==> config.mk <==
export PLATFORM = asap7
export DESIGN_NAME = clock_set_ctrl
export DESIGN_NICKNAME = d
export VERILOG_FILES = /design/src/rtl/clock_set_ctrl.sv
export SDC_FILE = /design/constraint.sdc
export NUM_CORES = 1
export LEC_CHECK = 0
export BUFFER_PORTS_ARGS = -buffer_cell BUFx2_ASAP7_75t_R
export CAP_MARGIN = 5
export CORE_MARGIN = 3
export CORE_UTILIZATION = 45
export CORNER = TC
export CTS_BUF_LIST = BUFx2_ASAP7_75t_R
export CTS_CLUSTER_SIZE = 24
export DETAILED_ROUTE_END_ITERATION = 16
export MAX_ROUTING_LAYER = M5
export PLACE_DENSITY = 0.64
export SKIP_CTS_REPAIR_TIMING = 1
export SLEW_MARGIN = 20
export SYNTH_ARGS = -nofsm -noshare
export SYNTH_HDL_FRONTEND = slang
export SYNTH_SLANG_ARGS = --single-unit
==> constraint.sdc <==
# times in ps, capacitances in fF
create_clock -name clk -period 717 [get_ports clk]
set_input_delay 143.4 -clock clk [delete_from_list [all_inputs] [get_ports clk]]
set_output_delay 143.4 -clock clk [all_outputs]
set_load 2 [all_outputs]
==> src/rtl/clock_set_ctrl.sv <==
// clock_set_ctrl
// Mode and sequencing controller for a digital clock built from three BCD
// counter chains (seconds mod 60, minutes mod 60, hours mod 24).
//   RUN     : generates the seconds tick from a prescaler and passes the
//             sec->min and min->hr carries straight through.
//   SET_HR  : seconds frozen, hours stepped from btn_inc, hour digits blink.
//   SET_MIN : seconds frozen, minutes stepped from btn_inc, minute digits
//             blink; a minute wrap is not propagated to the hours.
// btn_inc gives one step on press, then auto-repeats while held.
//
// Ports
//   clk        in   system clock
//   reset      in   asynchronous reset, active-high
//   btn_mode   in   debounced one-cycle pulse, advances the mode
//   btn_inc    in   debounced level, increment request
//   sec_cout   in   seconds counter carry (combinational)
//   min_cout   in   minutes counter carry (combinational)
//   sec_cin    out  seconds counter enable pulse
//   min_cin    out  minutes counter enable pulse
//   hr_cin     out  hours counter enable pulse
//   mode[1:0]  out  00=RUN, 01=SET_HR, 10=SET_MIN
//   blank_hr   out  blank the hour digits (blink phase)
//   blank_min  out  blank the minute digits (blink phase)
module clock_set_ctrl #(
  parameter int TICK_DIV   = 100_000_000,
  parameter int BLINK_DIV  = 25_000_000,
  parameter int HOLD_CYC   = 50_000_000,
  parameter int REPEAT_CYC = 20_000_000
) (
  input  logic       clk,
  input  logic       reset,
  input  logic       btn_mode,
  input  logic       btn_inc,
  input  logic       sec_cout,
  input  logic       min_cout,
  output logic       sec_cin,
  output logic       min_cin,
  output logic       hr_cin,
  output logic [1:0] mode,
  output logic       blank_hr,
  output logic       blank_min
);

  localparam int PW   = $clog2(TICK_DIV);
  localparam int BW   = $clog2(BLINK_DIV + 1);
  localparam int CMAX = (HOLD_CYC > REPEAT_CYC) ? HOLD_CYC : REPEAT_CYC;
  localparam int CW   = $clog2(CMAX + 1);

  localparam logic [PW-1:0] PRE_LAST  = PW'(TICK_DIV - 1);
  localparam logic [BW-1:0] BLK_LAST  = BW'(BLINK_DIV - 1);
  localparam logic [CW-1:0] HOLD_LAST = CW'(HOLD_CYC);
  localparam logic [CW-1:0] REP_LAST  = CW'(REPEAT_CYC);

  typedef enum logic [1:0] {
    RUN     = 2'b00,
    SET_HR  = 2'b01,
    SET_MIN = 2'b10
  } state_t;

  state_t          state;
  state_t          state_nxt;
  logic [PW-1:0]   presc;
  logic [BW-1:0]   bcnt;
  logic            blink;
  logic            inc_d;
  logic            inc_lock;
  logic            inc_rep;
  logic [CW-1:0]   hcnt;
  logic            inc_pulse;
  logic            inc_fire;

  // Mode state register
  always_ff @(posedge clk or posedge reset) begin
    if (reset) begin
      state <= RUN;
    end else begin
      state <= state_nxt;
    end
  end

  always_comb begin
    state_nxt = state;
    if (btn_mode) begin
      case (state)
        RUN:     state_nxt = SET_HR;
        SET_HR:  state_nxt = SET_MIN;
        default: state_nxt = RUN;
      endcase
    end
  end

  // Seconds prescaler: only runs in RUN and restarts from 0 on any mode
  // change, so re-entering RUN gives a full TICK_DIV period to the first tick.
  always_ff @(posedge clk or posedge reset) begin
    if (reset) begin
      presc <= '0;
    end else if (state != RUN || btn_mode) begin
      presc <= '0;
    end else if (presc == PRE_LAST) begin
      presc <= '0;
    end else begin
      presc <= presc + 1'b1;
    end
  end

  // Blink phase: restarts visible on every mode change
  always_ff @(posedge clk or posedge reset) begin
    if (reset) begin
      bcnt  <= '0;
      blink <= 1'b0;
    end else if (state == RUN || btn_mode) begin
      bcnt  <= '0;
      blink <= 1'b0;
    end else if (bcnt == BLK_LAST) begin
      bcnt  <= '0;
      blink <= ~blink;
    end else begin
      bcnt <= bcnt + 1'b1;
    end
  end

  // Increment button: pulse on press, then after HOLD_CYC held cycles and
  // every REPEAT_CYC cycles after that. hcnt counts held cycles since the
  // last pulse; inc_rep selects which interval is being timed.
  // inc_lock keeps a button that was held through a mode change silent
  // until it is released and pressed again.
  always_ff @(posedge clk or posedge reset) begin
    if (reset) begin
      inc_d     <= 1'b0;
      inc_lock  <= 1'b0;
      inc_rep   <= 1'b0;
      hcnt      <= '0;
      inc_pulse <= 1'b0;
    end else begin
      inc_d     <= btn_inc;
      inc_pulse <= 1'b0;
      if (state == RUN || btn_mode) begin
        inc_lock <= btn_mode & btn_inc;
        inc_rep  <= 1'b0;
        hcnt     <= '0;
      end else if (!btn_inc || inc_lock) begin
        inc_lock <= inc_lock & btn_inc;
        inc_rep  <= 1'b0;
        hcnt     <= '0;
      end else if (!inc_d) begin
        inc_pulse <= 1'b1;
        inc_rep   <= 1'b0;
        hcnt      <= CW'(1);
      end else if (hcnt == (inc_rep ? REP_LAST : HOLD_LAST)) begin
        inc_pulse <= 1'b1;
        inc_rep   <= 1'b1;
        hcnt      <= CW'(1);
      end else begin
        hcnt <= hcnt + 1'b1;
      end
    end
  end

  // A mode change in the same cycle as a registered pulse drops the pulse
  assign inc_fire = inc_pulse & ~btn_mode;

  // Counter enables and display blanking. Everything is forced low while
  // reset is asserted so that carry inputs cannot leak through.
  always_comb begin
    sec_cin   = 1'b0;
    min_cin   = 1'b0;
    hr_cin    = 1'b0;
    blank_hr  = 1'b0;
    blank_min = 1'b0;
    if (!reset) begin
      case (state)
        RUN: begin
          sec_cin = (presc == PRE_LAST);
          min_cin = sec_cout;
          hr_cin  = min_cout;
        end
        SET_HR: begin
          hr_cin   = inc_fire;
          blank_hr = blink;
        end
        SET_MIN: begin
          min_cin   = inc_fire;
          blank_min = blink;
        end
        default: begin
        end
      endcase
    end
  end

  assign mode = state;

endmodule
==> asap7_excerpts/config.mk <==
# Some lines of asap7/config.mk
# A value set with ?= is a default, which the design's own settings replace.
export DONT_USE_CELLS          = *x1p*_ASAP7* *xp*_ASAP7*
export DONT_USE_CELLS          += SDF* ICG*
export PLACE_DENSITY ?= 0.60
export MIN_ROUTING_LAYER       ?= M2
export MIN_CLK_ROUTING_LAYER   ?= M4
export MAX_ROUTING_LAYER       ?= M7
==> asap7_excerpts/tech.lef <==
# Some lines of asap7/lef/asap7_tech_1x_201209.lef
LAYER M2
  TYPE ROUTING ;
  DIRECTION HORIZONTAL ;
  WIDTH 0.018 ;
  PITCH 0.045 0.036 ;
END M2
LAYER M3
  TYPE ROUTING ;
  DIRECTION VERTICAL ;
  PITCH 0.036 ;
  WIDTH 0.018 ;
END M3
LAYER M4
  TYPE ROUTING ;
  DIRECTION HORIZONTAL ;
  PITCH 0.048 ;
  WIDTH 0.024 ;
END M4
LAYER M5
  TYPE ROUTING ;
  DIRECTION VERTICAL ;
  PITCH 0.048 ;
  WIDTH 0.024 ;
END M5
LAYER M6
  TYPE ROUTING ;
  DIRECTION HORIZONTAL ;
  PITCH 0.064 ;
  WIDTH 0.032 ;
END M6
LAYER M7
  TYPE ROUTING ;
  DIRECTION VERTICAL ;
  PITCH 0.064 ;
  WIDTH 0.032 ;
  TYPE ROUTING ;
  DIRECTION VERTICAL ;
END M7
# Some lines of asap7/lef/asap7sc7p5t_28_R_1x_220121a.lef
SITE asap7sc7p5t
  CLASS CORE ;
  SIZE 0.054 BY 0.270 ;
END asap7sc7p5t
==> asap7_excerpts/setRC.tcl <==
# Some lines of asap7/setRC.tcl
# Resistance in kohm and capacitance in fF, per um of wire. Final timing uses extracted values instead.
set_layer_rc -layer M2 -resistance 4.62311E-02 -capacitance 1.84542E-01
set_layer_rc -layer M3 -resistance 3.63251E-02 -capacitance 1.53955E-01
set_layer_rc -layer M4 -resistance 2.03083E-02 -capacitance 1.89434E-01
set_layer_rc -layer M5 -resistance 1.93005E-02 -capacitance 1.71593E-01
set_layer_rc -layer M6 -resistance 1.18619E-02 -capacitance 1.76146E-01
set_layer_rc -layer M7 -resistance 1.25311E-02 -capacitance 1.47030E-01
set_wire_rc -signal -resistance 3.23151E-02 -capacitance 1.73323E-01
set_wire_rc -clock -resistance 5.13971E-02 -capacitance 1.44549E-01
==> asap7_excerpts/cells.lib <==
/* Excerpt of the cell library that the flow read, with its values unchanged. Cells: for some kinds
   of gate, the type with the most instances after synthesis of the first run. It also covers part
   of the worst setup path after layout of the first run. Some of that path's arcs have their delay
   table, in full. All files have the units and conditions of the first. Everything else is left
   out. */
/* asap7/lib/NLDM/asap7sc7p5t_INVBUF_RVT_TT_nldm_220122.lib.gz */
library (asap7sc7p5t_INVBUF_RVT_TT_nldm_211120) {
  delay_model : table_lookup;
  capacitive_load_unit (1,ff);
  leakage_power_unit : "1pW";
  time_unit : "1ps";
  voltage_unit : "1V";
  nom_temperature : 25;
  nom_voltage : 0.7;
  operating_conditions (PVT_0P7V_25C) {
    process : 1;
    temperature : 25;
    voltage : 0.7;
  }
  cell (INVx1_ASAP7_75t_R) {
    area : 0.04374;
    leakage_power () {
      value : 51.1588;
    }
    pin (Y) {
      direction : output;
      function : "!A";
      max_capacitance : 46.08;
    }
    pin (A) {
      direction : input;
      capacitance : 0.619928;
    }
  }
}
/* asap7/lib/NLDM/asap7sc7p5t_SEQ_RVT_TT_nldm_220123.lib */
library (asap7sc7p5t_SEQ_RVT_TT_nldm_220123) {
  lu_table_template (delay_template_7x7) {
    variable_1 : input_net_transition;
    variable_2 : total_output_net_capacitance;
  }
  cell (DFFASRHQNx1_ASAP7_75t_R) {
    area : 0.37908;
    leakage_power () {
      value : 288.555;
    }
    pin (QN) {
      direction : output;
      function : "IQN";
      max_capacitance : 46.08;
      timing () {
        related_pin : "CLK";
        timing_sense : non_unate;
        timing_type : rising_edge;
        cell_fall (delay_template_7x7) {
          index_1 ("5, 10, 20, 40, 80, 160, 320");
          index_2 ("0.72, 1.44, 2.88, 5.76, 11.52, 23.04, 46.08");
          values ( \
            "52.3163, 58.133, 67.2161, 80.6453, 102.26, 141.037, 216.121", \
            "54.0278, 59.8579, 68.9454, 82.3745, 103.994, 142.767, 217.848", \
            "57.3852, 63.2169, 72.3062, 85.7377, 107.359, 146.133, 221.215", \
            "63.0432, 68.8819, 77.9739, 91.4094, 113.046, 151.79, 226.828", \
            "71.2421, 77.1001, 86.1947, 99.6339, 121.274, 160.028, 235.072", \
            "82.509, 88.3227, 97.4044, 110.844, 132.466, 171.227, 246.26", \
            "97.6352, 103.419, 112.47, 125.896, 147.549, 186.348, 261.403" \
          );
        }
      }
    }
    pin (CLK) {
      direction : input;
      capacitance : 0.462899;
    }
    pin (D) {
      direction : input;
      capacitance : 0.561679;
    }
    pin (RESETN) {
      direction : input;
      capacitance : 0.73979;
    }
    pin (SETN) {
      direction : input;
      capacitance : 1.07945;
    }
    ff (IQN,IQNN) {
      clear : "!SETN";
      clocked_on : "CLK";
      next_state : "!D";
      preset : "!RESETN";
    }
  }
}
/* asap7/lib/NLDM/asap7sc7p5t_SIMPLE_RVT_TT_nldm_211120.lib.gz */
library (asap7sc7p5t_SIMPLE_RVT_TT_nldm_211120) {
  lu_table_template (delay_template_7x7_x1) {
    variable_1 : input_net_transition;
    variable_2 : total_output_net_capacitance;
  }
  cell (AND3x1_ASAP7_75t_R) {
    area : 0.08748;
    leakage_power () {
      value : 100.76;
    }
    pin (Y) {
      direction : output;
      function : "(A * B * C)";
      max_capacitance : 46.08;
    }
    pin (A) {
      direction : input;
      capacitance : 0.589755;
    }
    pin (B) {
      direction : input;
      capacitance : 0.553015;
    }
    pin (C) {
      direction : input;
      capacitance : 0.55229;
    }
  }
  cell (AND4x1_ASAP7_75t_R) {
    area : 0.10206;
    pin (Y) {
      direction : output;
      function : "(A * B * C * D)";
      max_capacitance : 46.08;
      timing () {
        related_pin : "D";
        timing_sense : positive_unate;
        timing_type : combinational;
        cell_rise (delay_template_7x7_x1) {
          index_1 ("5, 10, 20, 40, 80, 160, 320");
          index_2 ("0.72, 1.44, 2.88, 5.76, 11.52, 23.04, 46.08");
          values ( \
            "29.5886, 33.749, 40.7354, 53.0173, 76.1411, 121.677, 212.504", \
            "30.4969, 34.6569, 41.6379, 53.9234, 77.0467, 122.586, 213.414", \
            "32.0554, 36.2086, 43.1849, 55.4628, 78.6047, 124.145, 214.974", \
            "34.6562, 38.8643, 45.865, 58.1706, 81.3226, 126.866, 217.701", \
            "38.5655, 42.8539, 50.0161, 62.5208, 85.8363, 131.424, 222.226", \
            "44.3207, 48.7929, 56.1568, 68.806, 92.2608, 138.17, 229.015", \
            "52.2976, 57.1565, 64.9363, 77.9742, 101.703, 147.589, 238.849" \
          );
        }
      }
    }
    pin (A) {
      direction : input;
      capacitance : 0.59462;
    }
    pin (B) {
      direction : input;
      capacitance : 0.552521;
    }
    pin (C) {
      direction : input;
      capacitance : 0.549304;
    }
    pin (D) {
      direction : input;
      capacitance : 0.567779;
    }
  }
  cell (NAND2x1_ASAP7_75t_R) {
    area : 0.08748;
    leakage_power () {
      value : 91.2355;
    }
    pin (Y) {
      direction : output;
      function : "(!A) + (!B)";
      max_capacitance : 46.08;
    }
    pin (A) {
      direction : input;
      capacitance : 0.990183;
    }
    pin (B) {
      direction : input;
      capacitance : 0.990331;
    }
  }
  cell (OR3x1_ASAP7_75t_R) {
    area : 0.08748;
    leakage_power () {
      value : 98.7865;
    }
    pin (Y) {
      direction : output;
      function : "(A) + (B) + (C)";
      max_capacitance : 46.08;
    }
    pin (A) {
      direction : input;
      capacitance : 0.591509;
    }
    pin (B) {
      direction : input;
      capacitance : 0.553062;
    }
    pin (C) {
      direction : input;
      capacitance : 0.553348;
    }
  }
  cell (OR4x1_ASAP7_75t_R) {
    area : 0.10206;
    pin (Y) {
      direction : output;
      function : "(A) + (B) + (C) + (D)";
      max_capacitance : 46.08;
      timing () {
        related_pin : "A";
        timing_sense : positive_unate;
        timing_type : combinational;
        cell_fall (delay_template_7x7_x1) {
          index_1 ("5, 10, 20, 40, 80, 160, 320");
          index_2 ("0.72, 1.44, 2.88, 5.76, 11.52, 23.04, 46.08");
          values ( \
            "31.7586, 35.8419, 42.4204, 53.4668, 73.1916, 110.874, 185.607", \
            "32.5444, 36.6141, 43.2247, 54.2586, 73.9771, 111.687, 186.401", \
            "34.8746, 38.9533, 45.5377, 56.5837, 76.3293, 114.017, 188.751", \
            "40.6072, 44.657, 51.1899, 62.2446, 81.9758, 119.677, 194.4", \
            "49.3428, 53.5045, 60.4767, 71.8602, 91.7959, 129.553, 204.302", \
            "62.3564, 66.7744, 73.6248, 84.9738, 105.066, 143.264, 217.928", \
            "81.5583, 86.2878, 93.4991, 105.023, 125.225, 163.369, 238.772" \
          );
        }
      }
    }
    pin (A) {
      direction : input;
      capacitance : 0.596175;
    }
    pin (B) {
      direction : input;
      capacitance : 0.551855;
    }
    pin (C) {
      direction : input;
      capacitance : 0.547777;
    }
    pin (D) {
      direction : input;
      capacitance : 0.567232;
    }
  }
}
# Use of the excerpt's cells after synthesis of the first run
# synth_cells_by_type
cell	count	area_um2
DFFASRHQNx1	85	32.222
AND3x1	63	5.511
NAND2x1	39	3.412
OR3x1	32	2.799
INVx1	31	1.356
OR4x1	25	2.552
AND4x1	13	1.327
other types (23)	140	15.484
all cells	428	64.662

# Slew, load and delay along the final worst setup path of the first run
# With extracted wires. A load is pins plus wire; the timer also models wire resistance, so a delay can differ from the table's value at that load.
# layout_path_start
kind	register to output
launch_clk_at_ps	69.3
# layout_arcs
cell	arc	edge_in_out	wire_delay_in_ps	in_slew_ps	fanout	output_load_fF	cell_delay_ps	out_arrival_ps
DFFASRHQNx1	CLK to QN	rise to fall	0.0	42.8	6	4.90	87.7	157.0
OR4x1	A to Y	fall to fall	0.5	54.0	5	4.57	60.8	218.3
NOR3x1	A to Y	fall to rise	0.4	42.5	1	0.64	15.9	234.6
AND4x1	D to Y	rise to rise	0.1	21.3	2	2.11	39.6	274.2
AND3x1	C to Y	rise to rise	0.1	26.9	1	0.74	27.1	301.5
BUFx2	A to Y	rise to rise	0.1	16.2	1	2.27	22.7	324.3
# layout_capture
t_arrival_ps	324.6
t_required_ps	573.6
path_slack_ps	249.0

==> results.yml, run 1 <==
floorplanning:
  initial_core_util_pct: 46.67
  die_width_um: 17.99
  io_pins: 13
  rows: 43
  die_y_um: 17.99
  die_area_sq_um: 323.5
  core-area_sq_um: 138.6
layout:
  drive_gt1_share_pct: 17.24
  layout_common_cells: "85 x DFFASRHQNx1, 85 x TIEHIx1, 63 x AND3x1, 39 x NAND2x1, 32 x OR3x1"
  synthToLayoutAreaGrowth_pct: 10.49
  post-route-cell-area_sq_um: 71.44
  finalNonFillerCells: 608
  fin_util_pct: 51.56
  fin_nets: 523
  num-fill-cells: 751
  diodes: 0
setup_path:
  cp-end-kind: "output pin"
  critPathTopFamily: "simple AND/OR/NAND/NOR gates"
  r2r-start: "hcnt[0]"
  crit_chain: "OR4x1, NOR3x1, AND4x1, AND3x1, BUFx2"
  cpMaxStageDelayCell: "DFFASRHQNx1"
  reg2reg_to: "hcnt[22]"
  startpoint_type: "flip-flop"
  arrival_ps: 325
  slowest_delay_ps: 88
  cp.depth: 5
  r2r_cells: 5
  cp.required_ps: 574
  crit_buf_inv: 1
  r2r_setup_slack_ps: 316
  crit_fanout: 6
  timing_worst_setup_path_type: "flip-flop to output pin"
route:
  post_drt_wl_per_cell_um: 1.763
  m2Wirelength_um: 419
  drtIter0Drc: 149
  dr_wl_m4_um: 52
  drt_wl_total_mm: 1.072
  drt_first_pass_iters: 4
  routed_via_density: 6.870
  drc: 0
  drtAntennaViolNets: 0
  wl_m3_um: 567
  dr_total_vias: 4177
global_routing:
  grt_overflow_total: 0
  grt_pass1_wl_mm: 1.809
  grt_max_degree: 49
  grt.total_usage_pct: 5.394
  grt_pass1_vias: 3939
min_path:
  hold_class: "flip-flop to flip-flop"
  hold_end: "inc_rep"
  hold_start: "inc_d"
  holdPathStages: 1
timing:
  tightest_slew_ps: 172.6
  fin_setup_tns_ps: 0
  max_freq_mhz: 2137
  fin_crit_ps: 468.0
  clock_skew_ps: 7.651
  hold_viol: 0
  finalSetupViolations: 0
  rsz0062_at_grt: "false"
  timing.final.crit_share_pct: 65.27
  slew_headroom_pct: 46.08
  slew_viol_final: 0
  fin_ws_ps: 249.0
synthesis:
  synth_area_per_cell_sq_um: 0.1511
  syn-cell-area_sq_um: 64.66
  syn_inst: 428
  ys_ff_latch: 85
  yosysWarnings: 1
  async_flop_share_pct: 100.0
  ys_types: 30
  ys.flop_type: "DFFASRHQNx1"
  ys_seq_area_share_pct: 49.83
clock_tree:
  cts_htree_levels: 3
  root_buffer: "BUFx2"
  cts_buffers: 9
  clock_latency_ps: 70
  clock_path_buffers: 2
  cts_tree: "done"
  path_clk_slew_ps: 43
  cts.sinks: 85
job:
  cap_violations: 0
place:
  place.gp.congestion: 0.5742
  dpl.hpwl_um: 756.9
  place_ws_ps: 256.0
  port_buffers: 12
  dp_cells: 592
  place_area_sq_um: 70.26
pwr:
  powerDensity_nw_per_um2: 2693
  p_leak_nw: 44.76
  vdd_ir_drop_max_v: 0.001397
outcome:
  status: "finished clean"
==> Yosys cell counts, types with 11 or more instances <==
cell | n | area [sq um]
AND2x2 | 15 | 1.312
AND3x1 | 63 | 5.511
AND4x1 | 13 | 1.327
BUFx2 | 15 | 1.094
DFFASRHQNx1 | 85 | 32.22
INVx1 | 31 | 1.356
NAND2x1 | 39 | 3.412
OAI21x1 | 23 | 2.683
OR2x2 | 19 | 1.662
OR3x1 | 32 | 2.799
OR4x1 | 25 | 2.552
OR5x1 | 11 | 1.283
XOR2x2 | 13 | 2.085
==> final cells by class <==
cell class	instances	area, sq um	area share, %
clock buffers	9	0.6561	0.9184
clock inverters	7	0.5249	0.7347
inverters	31	1.371	1.918
multi-input cells	292	29.48	41.27
flip-flops and latches	85	32.22	45.10
well taps	86	2.508	3.510
tie cells	85	3.718	5.204
repair buffers	13	0.9623	1.347
==> metal layers <==
layer	share of wire, %	vias to the layer above	track usage, %
M1	-	1603	-
M2	39	2389	8.818
M3	53	155	8.625
M4	4.9	30	0.9891
M5	3.1	0	1.633
M6	0	0	-
M7	0	-	-
==> worst max path at each step <==
stage	to	slack, ps	start
2_1_floorplan	sec_cin	86	reset
6_report	sec_cin	249	presc[0]
3_5_place_dp	sec_cin	256	reset
3_3_place_gp	sec_cin	259	reset
5_1_grt	sec_cin	229	presc[0]
4_1_cts	sec_cin	244	presc[0]
==> registers in the layout, indices dropped and copies added (netlist names) <==
| signal | count |
|---|---|
| inc_d | 1 |
| inc_rep | 1 |
| blink | 1 |
| hcnt | 26 |
| bcnt | 25 |
| mode | 2 |
| inc_lock | 1 |
| inc_pulse | 1 |
| presc | 27 |
==> cell families after synthesis <==
logic type,count (synthesis),share of synthesized area [%]
AOI/OAI and AO/OA,43,8.050
xor gates and xnor gates,15,3.720
buffers and inverters,50,4.510
DFF,85,49.83
other,1,0.06764
and+or+nand+nor,234,33.82
==> metrics by stage <==
step	hold WS, ps	total power (W)
floorplan	60.21	0.0001254
global placement	63.21	0.0001294
detailed placement	64.42	0.0001296
CTS	64.05	0.0001948
global route	65.50	0.0002012
finish	64.92	0.0001924
==> power by group <==
group	internal, W	switching (W)
clock network	0.0000166	0.0000498
logic	0.0000118	0.0000241
registers	0.0000831	0.00000692
No activity file was read; power rests on OpenSTA's default activity.
==> run 2: changes to the inputs <==
- clock period: 717 -> 470 ps (I/O delays scaled with it)
==> run 2 against run 1 <==
Effect of this change: combinational power is 53% higher; cell area decreased by 0.18%; via count decreased by 0.29%; largest power group unchanged; worst setup slack got worse by 200 ps; routed wire length down 0.37%; sequential power up 52%; critical path type unchanged; flip-flop and latch count is the same; total power grew 47%; core utilization decreased by 0.095 points.
==> results.yml, run 2 (same netlist as run 1, synthesis figures left out) <==
setup_path:
  cpMaxStageDelayCell: "DFFASRHQNx1"
  startpoint_type: "flip-flop"
  cp-end-kind: "output pin"
  crit_buf_inv: 1
  crit_chain: "OR4x1, NOR3x1, AND4x1, AND3x1, BUFx2"
  crit_fanout: 6
  timing_worst_setup_path_type: "flip-flop to output pin"
  cp.required_ps: 376
  slowest_delay_ps: 86
  critPathTopFamily: "simple AND/OR/NAND/NOR gates"
  r2r_setup_slack_ps: 77
  arrival_ps: 322
timing:
  tightest_slew_ps: 117.3
  timing.final.crit_share_pct: 88.58
  finalSetupViolations: 0
  fin_crit_ps: 416.3
  rsz0062_at_grt: "false"
  clock_skew_ps: 6.626
  slew_viol_final: 0
  fin_setup_tns_ps: 0
  max_freq_mhz: 2402
  slew_headroom_pct: 63.34
  fin_ws_ps: 53.68
  hold_viol: 0
  hold_ws_ps: 25.93
route:
  routed_via_density: 6.862
  drt_first_pass_iters: 2
  drt_wl_total_mm: 1.068
  wl_m3_um: 556
  dr_total_vias: 4165
  drc: 0
  dr_wl_m4_um: 56
  drtAntennaViolNets: 0
  post_drt_wl_per_cell_um: 1.759
  m2Wirelength_um: 423
  drtIter0Drc: 56
floorplanning:
  rows: 43
  core-area_sq_um: 138.6
  io_pins: 13
  die_area_sq_um: 323.5
  die_y_um: 17.99
  die_width_um: 17.99
  initial_core_util_pct: 46.67
layout:
  top_regs: "presc: 27 flops, hcnt: 26 flops, bcnt: 25 flops"
  num-fill-cells: 734
  fin_nets: 524
  layout_common_cells: "85 x DFFASRHQNx1, 85 x TIEHIx1, 63 x AND3x1, 39 x NAND2x1, 32 x OR3x1"
  top_register: "presc"
  drive_gt1_share_pct: 17.08
  largest_reg_flops: 27
  fin_util_pct: 51.47
  diodes: 0
  synthToLayoutAreaGrowth_pct: 10.28
place:
  place.gp.congestion: 0.5782
  port_buffers: 12
  dpl.hpwl_um: 764.9
  place_ws_ps: 86.42
clock_tree:
  cts_buffers: 9
  cts_htree_levels: 3
  root_buffer: "BUFx2"
  cts_tree: "done"
  path_clk_slew_ps: 38
  clock_path_buffers: 2
  cts.sinks: 85
  clock_latency_ps: 67
global_routing:
  grt_max_degree: 34
  grt_pass1_wl_mm: 1.785
  grt_overflow_total: 0
  grt.total_usage_pct: 5.336
  grt_pass1_vias: 3862
pwr:
  vdd_ir_drop_max_v: 0.001986
  total_power_w: 0.0002824
  powerDensity_nw_per_um2: 3960
  p_leak_nw: 44.57
job:
  cap_violations: 0
min_path:
  hold_class: "input pin to flip-flop"
outcome:
  status: "finished clean"
-- run 2: worst register-to-register path, stage delays in order (launching register included) --
cell	delay, ps
DFFASRHQNx1	89
OR5x1	66
OR5x1	76
OR5x1	81
XOR2x2	47
AND2x4	18
-- run 2: final timing paths --
check,startpoint,endpoint,cells past startpoint
hold reg to reg,inc_d,inc_rep,1
max in group asynchronous,reset,bcnt[1],3
hold / removal,btn_inc,inc_d,1
min in group asynchronous,reset,mode[1],2
setup / recovery,presc[0],sec_cin,5
setup reg to reg,hcnt[0],hcnt[22],5
-- run 2: area by class of cell --
cell class	count	area (sq um)	area share, %
clock buffer	10	0.7290	1.022
clock inverter	4	0.2333	0.3271
inverter	31	1.371	1.922
multi-input combinational	292	29.48	41.34
sequential	85	32.22	45.19
tap	86	2.508	3.517
tie	85	3.718	5.214
timing repair buffer	14	1.050	1.472
-- run 2: report_power, final --
| part | leakage [nW] | internal [W] | switching, W |
|---|---|---|---|
| registers | 12.1 | 0.000127 | 0.0000103 |
| clock network | 0.887 | 0.0000235 | 0.0000666 |
| logic | 31.6 | 0.0000182 | 0.0000367 |
| total | 44.6 | 0.000169 | 0.000114 |
-- run 2: per-stage QoR --
step | cell area, sq um | std cells
after detailed placement | 70.35 | 593
after floorplan | 68.35 | 512
after global placement | 70.35 | 593
after global routing | 71.31 | 607
after CTS | 71.31 | 607
final | 71.31 | 607
-- run 2: metal layers --
metal  up-vias  track usage [%]  part of all wire (%)
M5           0            1.509                   2.9
M4          30            1.037                   5.2
M2        2367            9.042                    40
M1        1603                -                     -
M7           -                -                     0
M3         165            8.293                    52
M6           0                -                     0
==> run 3: changes to the inputs <==
- clock period: 470 -> 500 ps (I/O delays scaled with it)
==> run 3 against run 2 <==
Effect of this change: non-clock buffer count is the same; worst setup slack gained 22 ps; critical path depth is the same; global-route usage is essentially flat; worst hold slack gained 7.1 ps; critical endpoint unchanged.
==> results.yml, run 3 (same netlist as run 1, synthesis figures left out) <==
outcome:
  status: "finished clean"
timing:
  hold_viol: 0
  fin_crit_ps: 424.5
  fin_setup_tns_ps: 0
  max_freq_mhz: 2356
  clock_skew_ps: 6.369
  tightest_slew_ps: 120.2
  finalSetupViolations: 0
  timing.final.crit_share_pct: 84.91
  slew_headroom_pct: 62.43
  fin_ws_ps: 75.46
  slew_viol_final: 0
  rsz0062_at_grt: "false"
clock_tree:
  cts.sinks: 85
  cts_htree_levels: 3
  path_clk_slew_ps: 38
  cts_tree: "done"
  cts_buffers: 9
  clock_path_buffers: 2
  root_buffer: "BUFx2"
  clock_latency_ps: 67
setup_path:
  arrival_ps: 325
  cp.required_ps: 400
  crit_chain: "OR4x1, NOR3x1, AND4x1, AND3x1, BUFx2"
  timing_worst_setup_path_type: "flip-flop to output pin"
  startpoint_type: "flip-flop"
  r2r_setup_slack_ps: 107
  cp-end-kind: "output pin"
  r2r_cells: 5
  slowest_delay_ps: 87
  crit_fanout: 6
  cpMaxStageDelayCell: "DFFASRHQNx1"
route:
  drtAntennaViolNets: 0
  post_drt_wl_per_cell_um: 1.766
  drtIter0Drc: 53
  drt_first_pass_iters: 2
  dr_total_vias: 4178
  drc: 0
  drt_wl_total_mm: 1.074
  routed_via_density: 6.872
layout:
  synthToLayoutAreaGrowth_pct: 10.44
  fin_util_pct: 51.54
  layout_common_cells: "85 x DFFASRHQNx1, 85 x TIEHIx1, 63 x AND3x1, 39 x NAND2x1, 32 x OR3x1"
  finalNonFillerCells: 608
  fin_nets: 524
  multi_input_area_sq_um: 29.48
  top_regs: "presc: 27 flops, hcnt: 26 flops, bcnt: 25 flops"
  num-fill-cells: 746
  diodes: 0
  top_register: "presc"
  largest_reg_flops: 27
  regArea_sq_um: 32.22
  drive_gt1_share_pct: 17.24
global_routing:
  grt_use_m4_pct: 0.9650
  grt_pass1_wl_mm: 1.798
  top_usage_layer: "M2"
  grt_pass1_vias: 3877
  grt_max_degree: 34
  use_m2_pct: 9.027
  grt.total_usage_pct: 5.345
  grt_overflow_total: 0
  grt_util_m3_pct: 8.395
min_path:
  hold_class: "input pin to flip-flop"
  holdPathStages: 1
place:
  place_ws_ps: 116.9
  place.gp.congestion: 0.5783
  port_buffers: 12
  dp_cells: 593
  dpl.hpwl_um: 766
floorplanning:
  die_width_um: 17.99
  die_y_um: 17.99
  initial_core_util_pct: 46.67
  core-area_sq_um: 138.6
  io_pins: 13
  die_area_sq_um: 323.5
  rows: 43
pwr:
  total_power_w: 0.0002704
  powerDensity_nw_per_um2: 3787
  p_leak_nw: 44.68
  vdd_ir_drop_max_v: 0.002012
job:
  cap_violations: 0
[run 3: cell types whose count changed in the layout (fill, tap and decap cells not counted), sizes merged]
cell	change
BUF	+2
INV	-1
[run 3: path summary, 6_finish.rpt]
kind,from,end
worst max-delay path,presc[0],sec_cin
worst min-delay path,btn_inc,inc_d
worst max register to register,hcnt[0],hcnt[22]
worst min register to register,inc_d,inc_rep
max in group asynchronous,reset,hcnt[21]
min in group asynchronous,reset,mode[1]
[run 3: stage by stage]
step / area [sq um] / hold slack (ps)
6_report: 71.41 / 33.03
5_1_grt: 71.41 / 23.46
4_1_cts: 71.41 / 28.94
3_5_place_dp: 70.35 / 62.96
3_3_place_gp: 70.35 / 61.70
2_1_floorplan: 68.35 / 60.21
[run 3: area by class of cell]
cell class / instances / area share [%]
clock inverters: 3 / 0.2654
multi-input cells: 292 / 41.28
tie cells: 85 / 5.206
flip-flops and latches: 85 / 45.12
well taps: 86 / 3.512
clock buffers: 12 / 1.225
inverters: 31 / 1.919
repair buffers: 14 / 1.470
[run 3: worst max-delay path: cells and delay by family, from the launching register on]
kind,cells,cell delay [ps]
buf+inv,1,24
simple gates,4,145
flops,1,87
[run 3: per-layer routing]
layer | part of all wire (%) | wire length (um) | up-vias
M7 | 0 | 0 | -
M6 | 0 | 0 | 0
M5 | 2.7 | 29 | 0
M4 | 4.6 | 49 | 27
M3 | 52 | 563 | 137
M2 | 40 | 432 | 2410
M1 | - | - | 1604
[run 3: power by group]
group	switching (W)	internal (W)	leakage, nW	total, W
clock	0.0000637	0.0000257	0.998	0.0000895
sequential	0.00000989	0.000119	12.1	0.000129
combinational	0.0000345	0.0000171	31.6	0.0000517
total	0.000108	0.000162	44.7	0.000270
